<file path="src/rtl/rs232_avm_responder_if.sv">
`default_nettype none
// ============================================================================
// Module      : rs232_avm_responder_if
// Description : Avalon-MM bus bundle between the RSA wrapper master and the
//               RS232 register-map responder.
// Revision    : 1.0 - initial release
// ============================================================================
interface rs232_avm_responder_if;
  logic [4:0]  avs_address;
  logic        avs_read;
  logic [31:0] avs_readdata;
  logic        avs_write;
  logic [31:0] avs_writedata;
  logic        avs_waitrequest;

  modport master (
    output avs_address,
    output avs_read,
    output avs_write,
    output avs_writedata,
    input  avs_readdata,
    input  avs_waitrequest
  );

  modport slave (
    input  avs_address,
    input  avs_read,
    input  avs_write,
    input  avs_writedata,
    output avs_readdata,
    output avs_waitrequest
  );
endinterface
`default_nettype wire

</file>
<file path="src/rtl/rs232_avm_responder.sv">
`default_nettype none
// ============================================================================
// Module      : rs232_avm_responder
// Description : Avalon-MM slave modelling the RS232 UART register map
//               (RX data 0x00, TX data 0x04, STATUS 0x08) with host-side RX
//               and TX byte FIFOs and programmable wait states.
// Revision    : 1.0 - initial release
// ============================================================================
module rs232_avm_responder #(
  parameter int FIFO_DEPTH  = 4,
  parameter int WAIT_CYCLES = 1
) (
  input  logic                 avm_clk,
  input  logic                 avm_rst,
  rs232_avm_responder_if.slave avs,
  input  logic [7:0]           i_rx_data,
  input  logic                 i_rx_valid,
  output logic                 o_rx_ready,
  output logic [7:0]           o_tx_data,
  output logic                 o_tx_valid,
  input  logic                 i_tx_ready,
  output logic                 o_tx_overflow
);

  localparam int AW = $clog2(FIFO_DEPTH);

  localparam logic [4:0]  c_addr_rx     = 5'd0;
  localparam logic [4:0]  c_addr_tx     = 5'd4;
  localparam logic [4:0]  c_addr_status = 5'd8;
  // Last count value in WAIT; unused when WAIT_CYCLES is 0 (WAIT is skipped)
  localparam logic [3:0]  c_wait_last   = 4'(WAIT_CYCLES - 1);
  localparam logic [AW:0] c_ptr_one     = (AW + 1)'(1);

  typedef enum logic [1:0] {
    S_IDLE = 2'd0,
    S_WAIT = 2'd1,
    S_DONE = 2'd2
  } state_t;

  state_t      r_state;
  logic [3:0]  r_wait_cnt;
  logic [4:0]  r_addr;
  logic        r_is_read;
  logic        r_is_write;
  logic        r_waitreq;

  logic [7:0]  r_rx_mem [FIFO_DEPTH];
  logic [AW:0] r_rx_wr;
  logic [AW:0] r_rx_rd;
  logic [7:0]  r_tx_mem [FIFO_DEPTH];
  logic [AW:0] r_tx_wr;
  logic [AW:0] r_tx_rd;
  logic        r_tx_overflow;

  logic        w_done;
  logic        w_rx_empty;
  logic        w_rx_full;
  logic        w_rx_push;
  logic        w_rx_pop;
  logic [7:0]  w_rx_head;
  logic        w_tx_empty;
  logic        w_tx_full;
  logic        w_tx_wr_sel;
  logic        w_tx_push;
  logic        w_tx_pop;
  logic [31:0] w_readdata;
  logic        w_unused;

  // Only the low byte of a write carries data
  assign w_unused = &{1'b0, avs.avs_writedata[31:8]};

  // Access sequencer: latch request in IDLE, count wait states, complete in DONE
  always_ff @(posedge avm_clk or posedge avm_rst) begin
    if (avm_rst) begin
      r_state    <= S_IDLE;
      r_wait_cnt <= 4'd0;
      r_addr     <= 5'd0;
      r_is_read  <= 1'b0;
      r_is_write <= 1'b0;
      r_waitreq  <= 1'b1;
    end else begin
      case (r_state)
        S_IDLE: begin
          r_waitreq <= 1'b1;
          if (avs.avs_read || avs.avs_write) begin
            r_addr     <= avs.avs_address;
            r_is_read  <= avs.avs_read;
            // A simultaneous read and write is serviced as a read only
            r_is_write <= avs.avs_write & ~avs.avs_read;
            r_wait_cnt <= 4'd0;
            if (WAIT_CYCLES == 0) begin
              r_state   <= S_DONE;
              r_waitreq <= 1'b0;
            end else begin
              r_state   <= S_WAIT;
            end
          end
        end
        S_WAIT: begin
          if (r_wait_cnt == c_wait_last) begin
            r_state   <= S_DONE;
            r_waitreq <= 1'b0;
          end else begin
            r_wait_cnt <= r_wait_cnt + 4'd1;
          end
        end
        S_DONE: begin
          // Requests still held here belong to this access; never restart
          r_state   <= S_IDLE;
          r_waitreq <= 1'b1;
        end
        default: begin
          r_state   <= S_IDLE;
          r_waitreq <= 1'b1;
        end
      endcase
    end
  end

  assign w_done = (r_state == S_DONE);

  // RX FIFO status and control
  assign w_rx_empty = (r_rx_wr == r_rx_rd);
  assign w_rx_full  = (r_rx_wr[AW] != r_rx_rd[AW]) &&
                      (r_rx_wr[AW-1:0] == r_rx_rd[AW-1:0]);
  assign w_rx_push  = i_rx_valid && !w_rx_full;
  assign w_rx_pop   = w_done && r_is_read && (r_addr == c_addr_rx) && !w_rx_empty;
  assign w_rx_head  = r_rx_mem[r_rx_rd[AW-1:0]];
  assign o_rx_ready = !w_rx_full;

  // RX pointers: host pushes, master pops; both may move in one cycle
  always_ff @(posedge avm_clk or posedge avm_rst) begin
    if (avm_rst) begin
      r_rx_wr <= '0;
      r_rx_rd <= '0;
    end else begin
      if (w_rx_push) r_rx_wr <= r_rx_wr + c_ptr_one;
      if (w_rx_pop)  r_rx_rd <= r_rx_rd + c_ptr_one;
    end
  end

  // RX storage write port
  always_ff @(posedge avm_clk) begin
    if (w_rx_push) r_rx_mem[r_rx_wr[AW-1:0]] <= i_rx_data;
  end

  // TX FIFO status and control; full check uses pre-cycle occupancy
  assign w_tx_empty  = (r_tx_wr == r_tx_rd);
  assign w_tx_full   = (r_tx_wr[AW] != r_tx_rd[AW]) &&
                       (r_tx_wr[AW-1:0] == r_tx_rd[AW-1:0]);
  assign w_tx_wr_sel = w_done && r_is_write && (r_addr == c_addr_tx);
  assign w_tx_push   = w_tx_wr_sel && !w_tx_full;
  assign w_tx_pop    = !w_tx_empty && i_tx_ready;
  assign o_tx_valid  = !w_tx_empty;
  // Head is forced to zero when empty so stale storage never shows
  assign o_tx_data   = w_tx_empty ? 8'h00 : r_tx_mem[r_tx_rd[AW-1:0]];

  // TX pointers: master pushes, host pops
  always_ff @(posedge avm_clk or posedge avm_rst) begin
    if (avm_rst) begin
      r_tx_wr <= '0;
      r_tx_rd <= '0;
    end else begin
      if (w_tx_push) r_tx_wr <= r_tx_wr + c_ptr_one;
      if (w_tx_pop)  r_tx_rd <= r_tx_rd + c_ptr_one;
    end
  end

  // TX storage write port
  always_ff @(posedge avm_clk) begin
    if (w_tx_push) r_tx_mem[r_tx_wr[AW-1:0]] <= avs.avs_writedata[7:0];
  end

  // Sticky overflow: a TX write found the FIFO full and its byte was dropped
  always_ff @(posedge avm_clk or posedge avm_rst) begin
    if (avm_rst) begin
      r_tx_overflow <= 1'b0;
    end else if (w_tx_wr_sel && w_tx_full) begin
      r_tx_overflow <= 1'b1;
    end
  end

  assign o_tx_overflow = r_tx_overflow;

  // Read data mux, driven only during the completion cycle
  always_comb begin
    w_readdata = 32'd0;
    if (w_done && r_is_read) begin
      case (r_addr)
        c_addr_rx: begin
          if (!w_rx_empty) w_readdata = {24'd0, w_rx_head};
        end
        c_addr_status: begin
          w_readdata[7] = !w_rx_empty;
          w_readdata[6] = !w_tx_full;
        end
        default: w_readdata = 32'd0;
      endcase
    end
  end

  assign avs.avs_readdata    = w_readdata;
  assign avs.avs_waitrequest = r_waitreq;

endmodule
`default_nettype wire

</file>
<file path="src/flat_wrapper.sv">
// flat-port wrapper written by rule: the top's interface ports become plain ports
module rs232_avm_responder_flat 
#(
  parameter int FIFO_DEPTH  = 4,
  parameter int WAIT_CYCLES = 1
)
  (avm_clk, avm_rst, i_rx_data, i_rx_valid, o_rx_ready, o_tx_data, o_tx_valid, i_tx_ready, o_tx_overflow, avs_avs_address, avs_avs_read, avs_avs_write, avs_avs_writedata, avs_avs_readdata, avs_avs_waitrequest);
  rs232_avm_responder_if avs_i ();
  input  logic avm_clk;
  input  logic avm_rst;
  input  logic [7:0] i_rx_data;
  input  logic i_rx_valid;
  output logic o_rx_ready;
  output logic [7:0] o_tx_data;
  output logic o_tx_valid;
  input  logic i_tx_ready;
  output logic o_tx_overflow;
  input wire logic [$bits(avs_i.avs_address)-1:0] avs_avs_address;
  input wire logic [$bits(avs_i.avs_read)-1:0] avs_avs_read;
  input wire logic [$bits(avs_i.avs_write)-1:0] avs_avs_write;
  input wire logic [$bits(avs_i.avs_writedata)-1:0] avs_avs_writedata;
  output wire logic [$bits(avs_i.avs_readdata)-1:0] avs_avs_readdata;
  output wire logic [$bits(avs_i.avs_waitrequest)-1:0] avs_avs_waitrequest;
  assign avs_i.avs_address = avs_avs_address;
  assign avs_i.avs_read = avs_avs_read;
  assign avs_i.avs_write = avs_avs_write;
  assign avs_i.avs_writedata = avs_avs_writedata;
  assign avs_avs_readdata = avs_i.avs_readdata;
  assign avs_avs_waitrequest = avs_i.avs_waitrequest;
  rs232_avm_responder #(.FIFO_DEPTH(FIFO_DEPTH), .WAIT_CYCLES(WAIT_CYCLES)) u_core (.avm_clk(avm_clk), .avm_rst(avm_rst), .avs(avs_i), .i_rx_data(i_rx_data), .i_rx_valid(i_rx_valid), .o_rx_ready(o_rx_ready), .o_tx_data(o_tx_data), .o_tx_valid(o_tx_valid), .i_tx_ready(i_tx_ready), .o_tx_overflow(o_tx_overflow));
endmodule
</file>
<file path="config.mk">
export PLATFORM = asap7
export DESIGN_NAME = rs232_avm_responder_flat
export DESIGN_NICKNAME = d
export VERILOG_FILES = /design/src/rtl/rs232_avm_responder_if.sv /design/src/rtl/rs232_avm_responder.sv /design/src/flat_wrapper.sv
export SDC_FILE = /design/constraint.sdc
export NUM_CORES = 1
export LEC_CHECK = 0
export BUFFER_PORTS_ARGS = -buffer_cell BUFx2_ASAP7_75t_R
export CORE_MARGIN = 2
export CORE_UTILIZATION = 25
export CORNER = BC
export CTS_CLUSTER_DIAMETER = 8
export DETAILED_ROUTE_END_ITERATION = 10
export PLACE_DENSITY_LB_ADDON = 0.15
export RECOVER_POWER = 25
export SLEW_MARGIN = 0
export SYNTH_ARGS = -nofsm -noshare
export SYNTH_HDL_FRONTEND = slang
export SYNTH_SLANG_ARGS = --single-unit
</file>
<file path="constraint.sdc">
# times in ps, capacitances in fF
create_clock -name avm_clk -period 430 [get_ports avm_clk]
set_clock_uncertainty 15 [all_clocks]
set_input_delay 0 -clock avm_clk [delete_from_list [all_inputs] [get_ports avm_clk]]
set_output_delay 0 -clock avm_clk [all_outputs]
set_load 10 [all_outputs]
</file>
## Word-level counts from Yosys, hierarchy flattened

Memory sizes are Yosys's and may differ from the RTL's.
Index checks and enable logic that the tools add are counted.

| storage, ports and cells | value |
|---|---|
| register bits | 27 |
| memory bits (writable) | 64 |
| input port bits | 51 |
| output and inout port bits | 44 |
| logic and storage cells | 73 |
| memories kept | 2 |

| cells by class | value |
|---|---|
| add/subtract/negate cells | 5 |
| equality and inequality tests | 13 |
| multiplexer cells | 17 |
| bitwise logic cells | 2 |
| reduce and logical (&&, ||, !) cells | 23 |

Memory list:

| memory | depth | bits a word | read ports | clocked after Yosys merged registers in | write ports | RTL line | RTL |
|---|---|---|---|---|---|---|---|
| u_core.r_rx_mem | 4 | 8 | 1 | 0 | 1 | rs232_avm_responder.sv:47 | `logic [7:0] r_rx_mem [FIFO_DEPTH];` |
| u_core.r_tx_mem | 4 | 8 | 1 | 0 | 1 | rs232_avm_responder.sv:50 | `logic [7:0] r_tx_mem [FIFO_DEPTH];` |

Operators by type and width:

| cell | count |
|---|---|
| 32-bit two-way mux | 1 |
| 8-bit two-way mux | 2 |
| 3-bit by 1-bit adder with 3-bit output (second input constant) | 4 |
| 1-bit logical AND | 11 |
| 4-bit two-way mux | 2 |
| 2-bit one-hot mux with 2 select lines | 2 |
| 4-bit one-hot mux with 2 select lines | 1 |
| 3-bit equality test | 2 |
| 1-bit two-way mux | 6 |
| 6-bit two-way mux | 1 |
| 5-bit by 3-bit equality test with 1-bit output (second input constant) | 1 |
| 5-bit by 4-bit equality test with 1-bit output (second input constant) | 1 |
| 5-bit logical NOT | 1 |
| 4-bit by 1-bit adder with 4-bit output (second input constant) | 1 |
| 2-bit equality test | 2 |
| 1-bit logical NOT | 4 |
| 4-bit logical NOT | 1 |
| 2-bit two-way mux | 2 |
| 2-bit by 1-bit inequality test with 1-bit output (second input constant) | 2 |
| 2-bit AND reduction | 2 |
| 3-bit AND reduction | 1 |
| 2-bit by 1-bit equality test with 1-bit output (second input constant) | 1 |
| 2-bit equality test (second input constant) | 1 |
| 2-bit logical NOT | 1 |
| 6 further kinds | 7 |

## Longest topological paths before layout

Gate-level depths: netlist of the first run.

| depth | value |
|---|---|
| depth in word-level cells | 6 |
| depth in mapped cells | 7 |
| mapped depth without buffers | 4 |

## Least setup slack after synthesis of the first run

No wires, ideal clock.

| timing | value |
|---|---|
| path kind | reg2reg |
| from | register u_core.r_state[1] |
| to | register u_core.r_tx_wr[1] |
| library setup time | 15.1 ps |
| data arrival time | 176.1 ps |
| data required time | 399.9 ps |
| path slack | 223.8 ps |
| stages on the path, launching flop included | 6 |
| buffers on the path | 1 |
| period minus slack after synthesis | 206.2 ps |
| cell sequence | DFFASRHQNx1 -> INVx2 -> AND4x2 -> BUFx3 -> AND4x1 -> XNOR2x1 |

| on the way | value |
|---|---|
| longest elaborated chain between the ends | 4 |

RTL lines:

| item | RTL line | RTL |
|---|---|---|
| start: declaration | rs232_avm_responder.sv:40 | `state_t r_state;` |
| start signal: assignment | rs232_avm_responder.sv:75 | `r_state <= S_IDLE;` |
| start signal: assignment | rs232_avm_responder.sv:92 | `r_state <= S_DONE;` |
| start signal: assignment | rs232_avm_responder.sv:95 | `r_state <= S_WAIT;` |
| 2-bit equality test | rs232_avm_responder.sv:120 | `assign w_done = (r_state == S_DONE);` |
| 1-bit logical AND (2 in a row) | rs232_avm_responder.sv:151 | `assign w_tx_wr_sel = w_done && r_is_write && (r_addr == c_addr_tx);` |
| 1-bit logical AND | rs232_avm_responder.sv:152 | `assign w_tx_push = w_tx_wr_sel && !w_tx_full;` |
| end signal: assignment | rs232_avm_responder.sv:164 | `if (w_tx_push) r_tx_wr <= r_tx_wr + c_ptr_one;` |
| end: declaration | rs232_avm_responder.sv:51 | `logic [AW:0] r_tx_wr;` |

No other way between the ends.
A chain may end at the register's enable or synchronous reset.

## Worst setup path in the final report of the first run

| timing | value |
|---|---|
| from | register u_core.r_rx_rd[1] |
| to | output port avs_avs_readdata[2] |

| on the way | value |
|---|---|
| longest elaborated chain between the ends | 4 |
| elaborated cells between the ends (all ways) | 5 |
| classes of those cells | 1 x eq/ne; 3 x mux; 1 x memory |

RTL lines:

| item | RTL line | RTL |
|---|---|---|
| start: declaration | rs232_avm_responder.sv:49 | `logic [AW:0] r_rx_rd;` |
| start signal: assignment | rs232_avm_responder.sv:138 | `if (w_rx_pop) r_rx_rd <= r_rx_rd + c_ptr_one;` |
| memory read 4 x 8 bit or 3-bit equality test (tied branches) | -- |  |
| 8-bit two-way mux (*) | rs232_avm_responder.sv:191 | `if (!w_rx_empty) w_readdata = {24'd0, w_rx_head};` |
| 6-bit two-way mux (*) | rs232_avm_responder.sv:189 | `case (r_addr)` |
| 32-bit two-way mux (*) | rs232_avm_responder.sv:188 | `if (w_done && r_is_read) begin` |
| end: declaration | flat_wrapper.sv:22 | `output wire logic [$bits(avs_i.avs_readdata)-1:0] avs_avs_readdata;` |

Mark *: on every way between the ends. The rest lies on a longest branch, timed or not.

==> out/metrics.yaml, run 1 <==
crit_end: "avs_avs_readdata[2]"
cts_resized: 0
first_pass_iters: 3
h-tree-depth: 3
clock_sink_count: 91
cts_hold_buf: 126
path_clk_slew_ps: 24
stdcell_count: 837
rsz0062_at_grt: "no"
fmax_mhz: 3367
vdd_drop_max_v: 0.005387
grt_pass1_vias: 4928
crit_arrival_ps: 282
r2r_end: "u_core.r_rx_wr[2]$_DFFE_PP0P_"
die_height_um: 20.75
worst_ep_required_time_ps: 415
n_fill_cell: 1327
initial_core_util_pct: 25.53
syn2layout_area_growth_pct: 23.57
cp-start-kind: "flop"
overflow: 0
cp-end-kind: "output port"
critPathKind: "reg -> out"
route.m4.wl_um: 113
numCtsBuffers: 9
ioPinCount: 95
reg2reg_slack_ps: 157
vias: 5313
finalSetupViolations: 0
placedCellCount: 694
ant_nets: 0
antennaDiodeCount: 0
ys_seq_elements: 91
grt_max_degree: 37
maxSlewHeadroom_pct: 43.20
core_region_area_sq_um: 274.8
ys.flop_type: "DFFHQNx1"
syn_area_per_cell_sq_um: 0.1326
die_area_sq_um: 430.6
drt_iter0_drc: 182
min_path_type: "in -> reg"
synth_common_cells: "INVx1, DFFHQNx1, NAND2x1, OA21x2, BUFx2"
rows: 61
dpl.hpwl_mm: 1.085
top_layer: "M5"
synth_top_area_cell: "DFFHQNx1"
status: "finished clean"
synth_cells: 529
nNetsFinal: 761
gp_congestion: 0.5200
p_leak_nw: 49.97
cts_setup_buffers: 0
r2r-start: "u_core.r_rx_rd[1]$_DFFE_PP0P_"
cts_tree: "done"
critPathLaunch: "u_core.r_rx_rd[1]$_DFFE_PP0P_"
routedWlPerCell_um: 2.013
die_x_um: 20.75
final_max_slew_viol_count: 0
drive_gt1_share_pct: 44.90
clock_latency_ps: 51
cts-root-buf: "BUFx4"
reg2reg_depth: 5
wl_m3_um: 817
hold_viol_final: 0
synth_area_leaders: "DFFHQNx1, DFFASRHQNx1, OA21x2, NAND2x1, OA211x2"
synth.most_common_cell: "INVx1"
setup_tns_ps: 0
synth.distinct_cells: 40
grt_pass1_wl_mm: 2.595
track_usage_pct: 4.652
ys_warn_count: 1
maxCapViolCount: 0
drc: 0
yosys.area.top_type_share_pct: 26.60
wirelength_mm: 1.685
clk_path_buf_depth: 2
syn_area_sq_um: 70.16
crit_fanout: 36
viasPerCell: 6.348
ys_seq_area_share_pct: 41.19
min_period_over_period_pct: 69.06
fin_crit_ps: 297.0
holdWs_ps: 4.376
tightest_slew_ps: 181.8
ys_async_sr_fraction_pct: 29.67
wl_m2_um: 702
io_buffers: 46
powerDensity_mw_per_mm2: 17260
[worst min-delay path by stage]
stage / from / to / slack [ps] / cells past startpoint
floorplan: i_tx_ready / u_core.r_tx_rd[0]$_DFFE_PP0P_ / -13 / 2
global placement: avs_avs_address[0] / u_core.r_addr[0]$_DFFE_PP0P_ / 2 / 2
detailed placement: avs_avs_address[4] / u_core.r_addr[4]$_DFFE_PP0P_ / 2 / 2
CTS: avm_rst / u_core.r_tx_rd[0]$_DFFE_PP0P_ / 1 / 4
global route: avs_avs_address[4] / u_core.r_addr[4]$_DFFE_PP0P_ / 2 / 7
finish: i_rx_data[6] / u_core.r_rx_mem[1][6]$_DFFE_PP_ / 4 / 7
[worst max-delay path, stage by stage (launching register included)]
cell	delay [ps]
DFFASRHQNx1	41
BUFx3	39
XOR2x1	32
OR3x1	31
AND5x2	33
OA21x2	19
BUFx2	25
[cells by family (layout without fill, tap and decap cells)]
| logic type | Yosys count | after routing | share of synthesized area [%] |
|---|---|---|---|
| and+or+nand+nor | 156 | 156 | 22.90 |
| AOI/OAI and AO/OA | 130 | 130 | 19.70 |
| buffers and inverters | 129 | 266 | 11.22 |
| DFF | 91 | 91 | 41.19 |
| xor gates and xnor gates | 21 | 21 | 4.863 |
| other | 2 | 51 | 0.1247 |
[state kept, by name, summed over array words and instances (netlist names)]
register / cells
u_core.r_is_write: 1
u_core.r_tx_mem: 32
u_core.r_tx_rd: 3
u_core.r_addr: 5
u_core.o_tx_overflow: 1
u_core.r_state: 2
u_core.r_rx_rd: 3
u_core.r_rx_mem: 32
u_core.r_rx_wr: 3
u_core.r_wait_cnt: 4
u_core.avs.avs_waitrequest: 1
u_core.r_tx_wr: 3
u_core.r_is_read: 1
[cell type report]
cell class	instances	area (sq um)	area share (%)
Multi-Input combinational cell	307	33.30	38.41
Sequential cell	91	28.90	33.33
Timing Repair Buffer	175	12.79	14.75
Tap cell	122	3.558	4.104
Inverter	75	3.281	3.784
Tie cell	51	2.231	2.573
Clock buffer	10	1.356	1.564
Clock inverter	6	1.283	1.480
[layer usage]
layer | vias up | track usage, %
M7 | - | 0
M6 | 0 | 0
M5 | 0 | 1.204
M4 | 44 | 1.552
M3 | 225 | 9.426
M2 | 2943 | 10.43
M1 | 2101 | -
[cell usage in the layout, fill, tap and decap left out, drive strengths merged]
master	count
BUF	185
INV	78
DFFHQN	64
NAND2	56
OA21	52
AO21	36
AND3	33
OA211	31
DFFASRHQN	27
TIEHI	27
OR5	26
TIELO	24
AND4	14
XNOR2	12
XOR2	9
AND2	6
OR3	6
AND5	6
NOR2	4
OAI21	3
AOI21	3
CKINVDC	3
OA31	2
AO32	2
NAND3	2
OR2	1
OR4	1
NOR3	1
AO31	1
[power breakdown]
part | switching [mW] | total (mW) | internal (mW)
Sequential | 0.0829 | 0.541 | 0.458
Clock | 0.133 | 0.227 | 0.0942
Combinational | 0.400 | 0.729 | 0.329
[metrics by stage]
step / util [%] / setup slack [ps] / instance area, sq um / power (mW)
6_report: 31.55 / 133.0 / 86.69 / 1.497
4_1_cts: 31.52 / 129.9 / 86.63 / 1.505
3_5_place_dp: 27.22 / 160.7 / 74.81 / 1.225
5_1_grt: 31.55 / 122.0 / 86.69 / 1.550
3_3_place_gp: 27.22 / 160.8 / 74.81 / 1.221
2_1_floorplan: - / 223.8 / 72.30 / 1.170
No activity file was read; power rests on OpenSTA's default activity.
==> run 2, diff against run 1 <==
- clock period: 430 -> 241 ps (I/O delays scaled with it)
==> out/metrics.yaml, run 2 (synthesis results as in run 1) <==
setup_tns_ps: -6.188  # -6.188 ps
die_x_um: 20.75  # unchanged
dpl.hpwl_mm: 1.129  # +4.1%
min_period_over_period_pct: 100.7
drive_gt1_share_pct: 48.55  # +3.7 points
h-tree-depth: 3  # unchanged
ioPinCount: 95  # unchanged
clock_power_share_pct: 13.4  # -1.8 points
switchingPower_mw: 1.129  # +84%
crit_arrival_ps: 228  # -54 ps
tightest_slew_ps: 76.60  # -105.2 ps
initial_core_util_pct: 25.53  # unchanged
antennaDiodeCount: 0  # unchanged
hold_viol_final: 0  # unchanged
p_comb_share_pct: 53.1  # +4.4 points
p_leak_nw: 56.09  # +12%
io_buffers: 46  # unchanged
clk_path_buf_depth: 2  # unchanged
drt_iter0_drc: 134  # -26%
crit_fanout: 8  # -78%
critPathKind: "reg -> out"
holdWs_ps: 4.067  # -0.3095 ps
track_usage_pct: 4.715  # +0.063 points
violations: "negative setup slack"
slowest_delay_ps: 46  # +4 ps
grt_pass1_wl_mm: 2.625  # +1.2%
cts_tree: "done"
die_area_sq_um: 430.6  # unchanged
core_region_area_sq_um: 274.8  # unchanged
vias: 5314  # +0.019%
drc: 0  # unchanged
powerDensity_mw_per_mm2: 30150  # +75%
final_max_slew_viol_count: 0  # unchanged
crit_buf_inv: 1  # -1
grt_pass1_vias: 5098  # +3.4%
viasPerCell: 6.039  # -4.9%
wl_m3_um: 804  # -1.6%
numCtsBuffers: 9  # unchanged
clock_latency_ps: 51  # about the same
crit_family: "simple AND/OR/NAND/NOR gates"
clock_sink_count: 91  # unchanged
slowest_stage: "DFFASRHQNx1"
maxSlewHeadroom_pct: 76.06  # +33 points
nNetsFinal: 804  # +5.7%
cp-end-kind: "output port"
route.m4.wl_um: 98  # -13%
setup_slack_ps: -1.698  # -134.7 ps
rows: 61  # unchanged
finalSetupViolations: 6  # +6
path_clk_slew_ps: 27  # +3 ps
wl_m2_um: 727  # +3.6%
fmax_mhz: 4120
cp_cell_sequence: "AND3x1, AND3x4, AND5x2, OA21x2, BUFx6f"
cp-start-kind: "flop"
worst_ep_required_time_ps: 226  # -189 ps
swShare_pct: 41.03  # -0.084 points
maxCapViolCount: 0  # unchanged
wirelength_mm: 1.678  # -0.42%
top_layer: "M5"
layout_common_cells: "BUFx2, INVx1, DFFHQNx1, NAND2x1, OA21x2"
status: "finished, violations left"
p_int_mw: 1.623  # +84%
grt_max_degree: 35  # -5.4%
vdd_drop_max_v: 0.01311  # +140%
pwr-share-seq_pct: 33.4  # -2.7 points
cts-root-buf: "BUFx4"
min_path_type: "in -> reg"
syn2layout_area_growth_pct: 30.09
final_common_cell: "BUFx2"
overflow: 0  # unchanged
fin_crit_ps: 242.7
ant_nets: 0  # unchanged
routedWlPerCell_um: 1.907  # -5.3%
die_height_um: 20.75  # unchanged
rsz0062_at_grt: "yes"
first_pass_iters: 4  # +1
gp_congestion: 0.5261  # +1.2%
[run 2: cell types whose count changed in the layout (fill, tap and decap cells not counted), sizes merged]
cell  change
BUF      +42
INV       +1
[run 2: cell type report]
class / instances / area (sq um)
inverters: 75 / 3.310
clock buffers: 9 / 0.9185
multi-input cells: 307 / 33.43
flip-flops and latches: 91 / 28.90
tie cells: 51 / 2.231
repair buffers: 218 / 17.44
well taps: 122 / 3.558
clock inverters: 7 / 1.487
fillers: 1360 / 183.5
[run 2: repair_timing]
item,4_1_cts,5_1_grt
hold endpoints to repair,109,0
setup buffers,17,3
resized for setup,39,5
cloned,1,0
endpoints found under the setup margin,16,16
pin swaps,8,4
hold buffers,132,0
[run 2: path summary, 6_finish.rpt]
kind / start / to / slack, ps / depth (start not counted)
setup reg to reg: u_core.r_state[0]$_DFFE_PP0P_ / u_core.r_tx_mem[3][0]$_DFFE_PP_ / 17 / 7
hold reg to reg: u_core.o_tx_overflow$_DFFE_PP0P_ / u_core.o_tx_overflow$_DFFE_PP0P_ / 23 / 1
max in group asynchronous: avm_rst / u_core.avs.avs_waitrequest$_DFFE_PP1P_ / 163 / 8
setup / recovery: u_core.r_addr[4]$_DFFE_PP0P_ / avs_avs_readdata[4] / -2 / 5
hold / removal: i_rx_data[1] / u_core.r_rx_mem[3][1]$_DFFE_PP_ / 4 / 7
min in group asynchronous: avm_rst / u_core.r_tx_rd[0]$_DFFE_PP0P_ / 16 / 8
[run 2: through the flow]
| stage | area (sq um) | setup slack (ps) | total power [mW] | utilization (%) | instances |
|---|---|---|---|---|---|
| global placement | 76.36 | 35.03 | 2.217 | 27.78 | 711 |
| floorplan | 72.30 | 34.80 | 2.087 | - | 578 |
| detailed placement | 76.36 | 34.05 | 2.224 | 27.78 | 711 |
| finish | 91.27 | -1.698 | 2.752 | 33.21 | 880 |
| CTS | 90.94 | -3.954 | 2.761 | 33.09 | 877 |
| global route | 91.27 | -9.973 | 2.853 | 33.21 | 880 |
[run 2: worst reg2reg max path: stages (launching register included)]
cell	delay, ps
DFFASRHQNx1	53
BUFx3	22
AND4x2	37
BUFx3	26
AND4x1	25
BUFx2	14
AO21x1	11
BUFx2	13
[run 2: power groups by stage]
stage | sequential (mW) | combinational [mW] | clock, mW
6_report | 0.920 | 1.46 | 0.369
5_1_grt | 0.932 | 1.53 | 0.393
4_1_cts | 0.922 | 1.46 | 0.379
3_5_place_dp | 0.953 | 1.27 | 0
3_3_place_gp | 0.952 | 1.26 | 0
2_1_floorplan | 0.937 | 1.15 | 0
[run 2: layer usage]
metal	up-vias	global-route usage (%)
M6	0	0
M4	46	1.508
M1	2184	-
M7	-	0
M3	187	9.612
M2	2897	10.59
M5	0	1.194
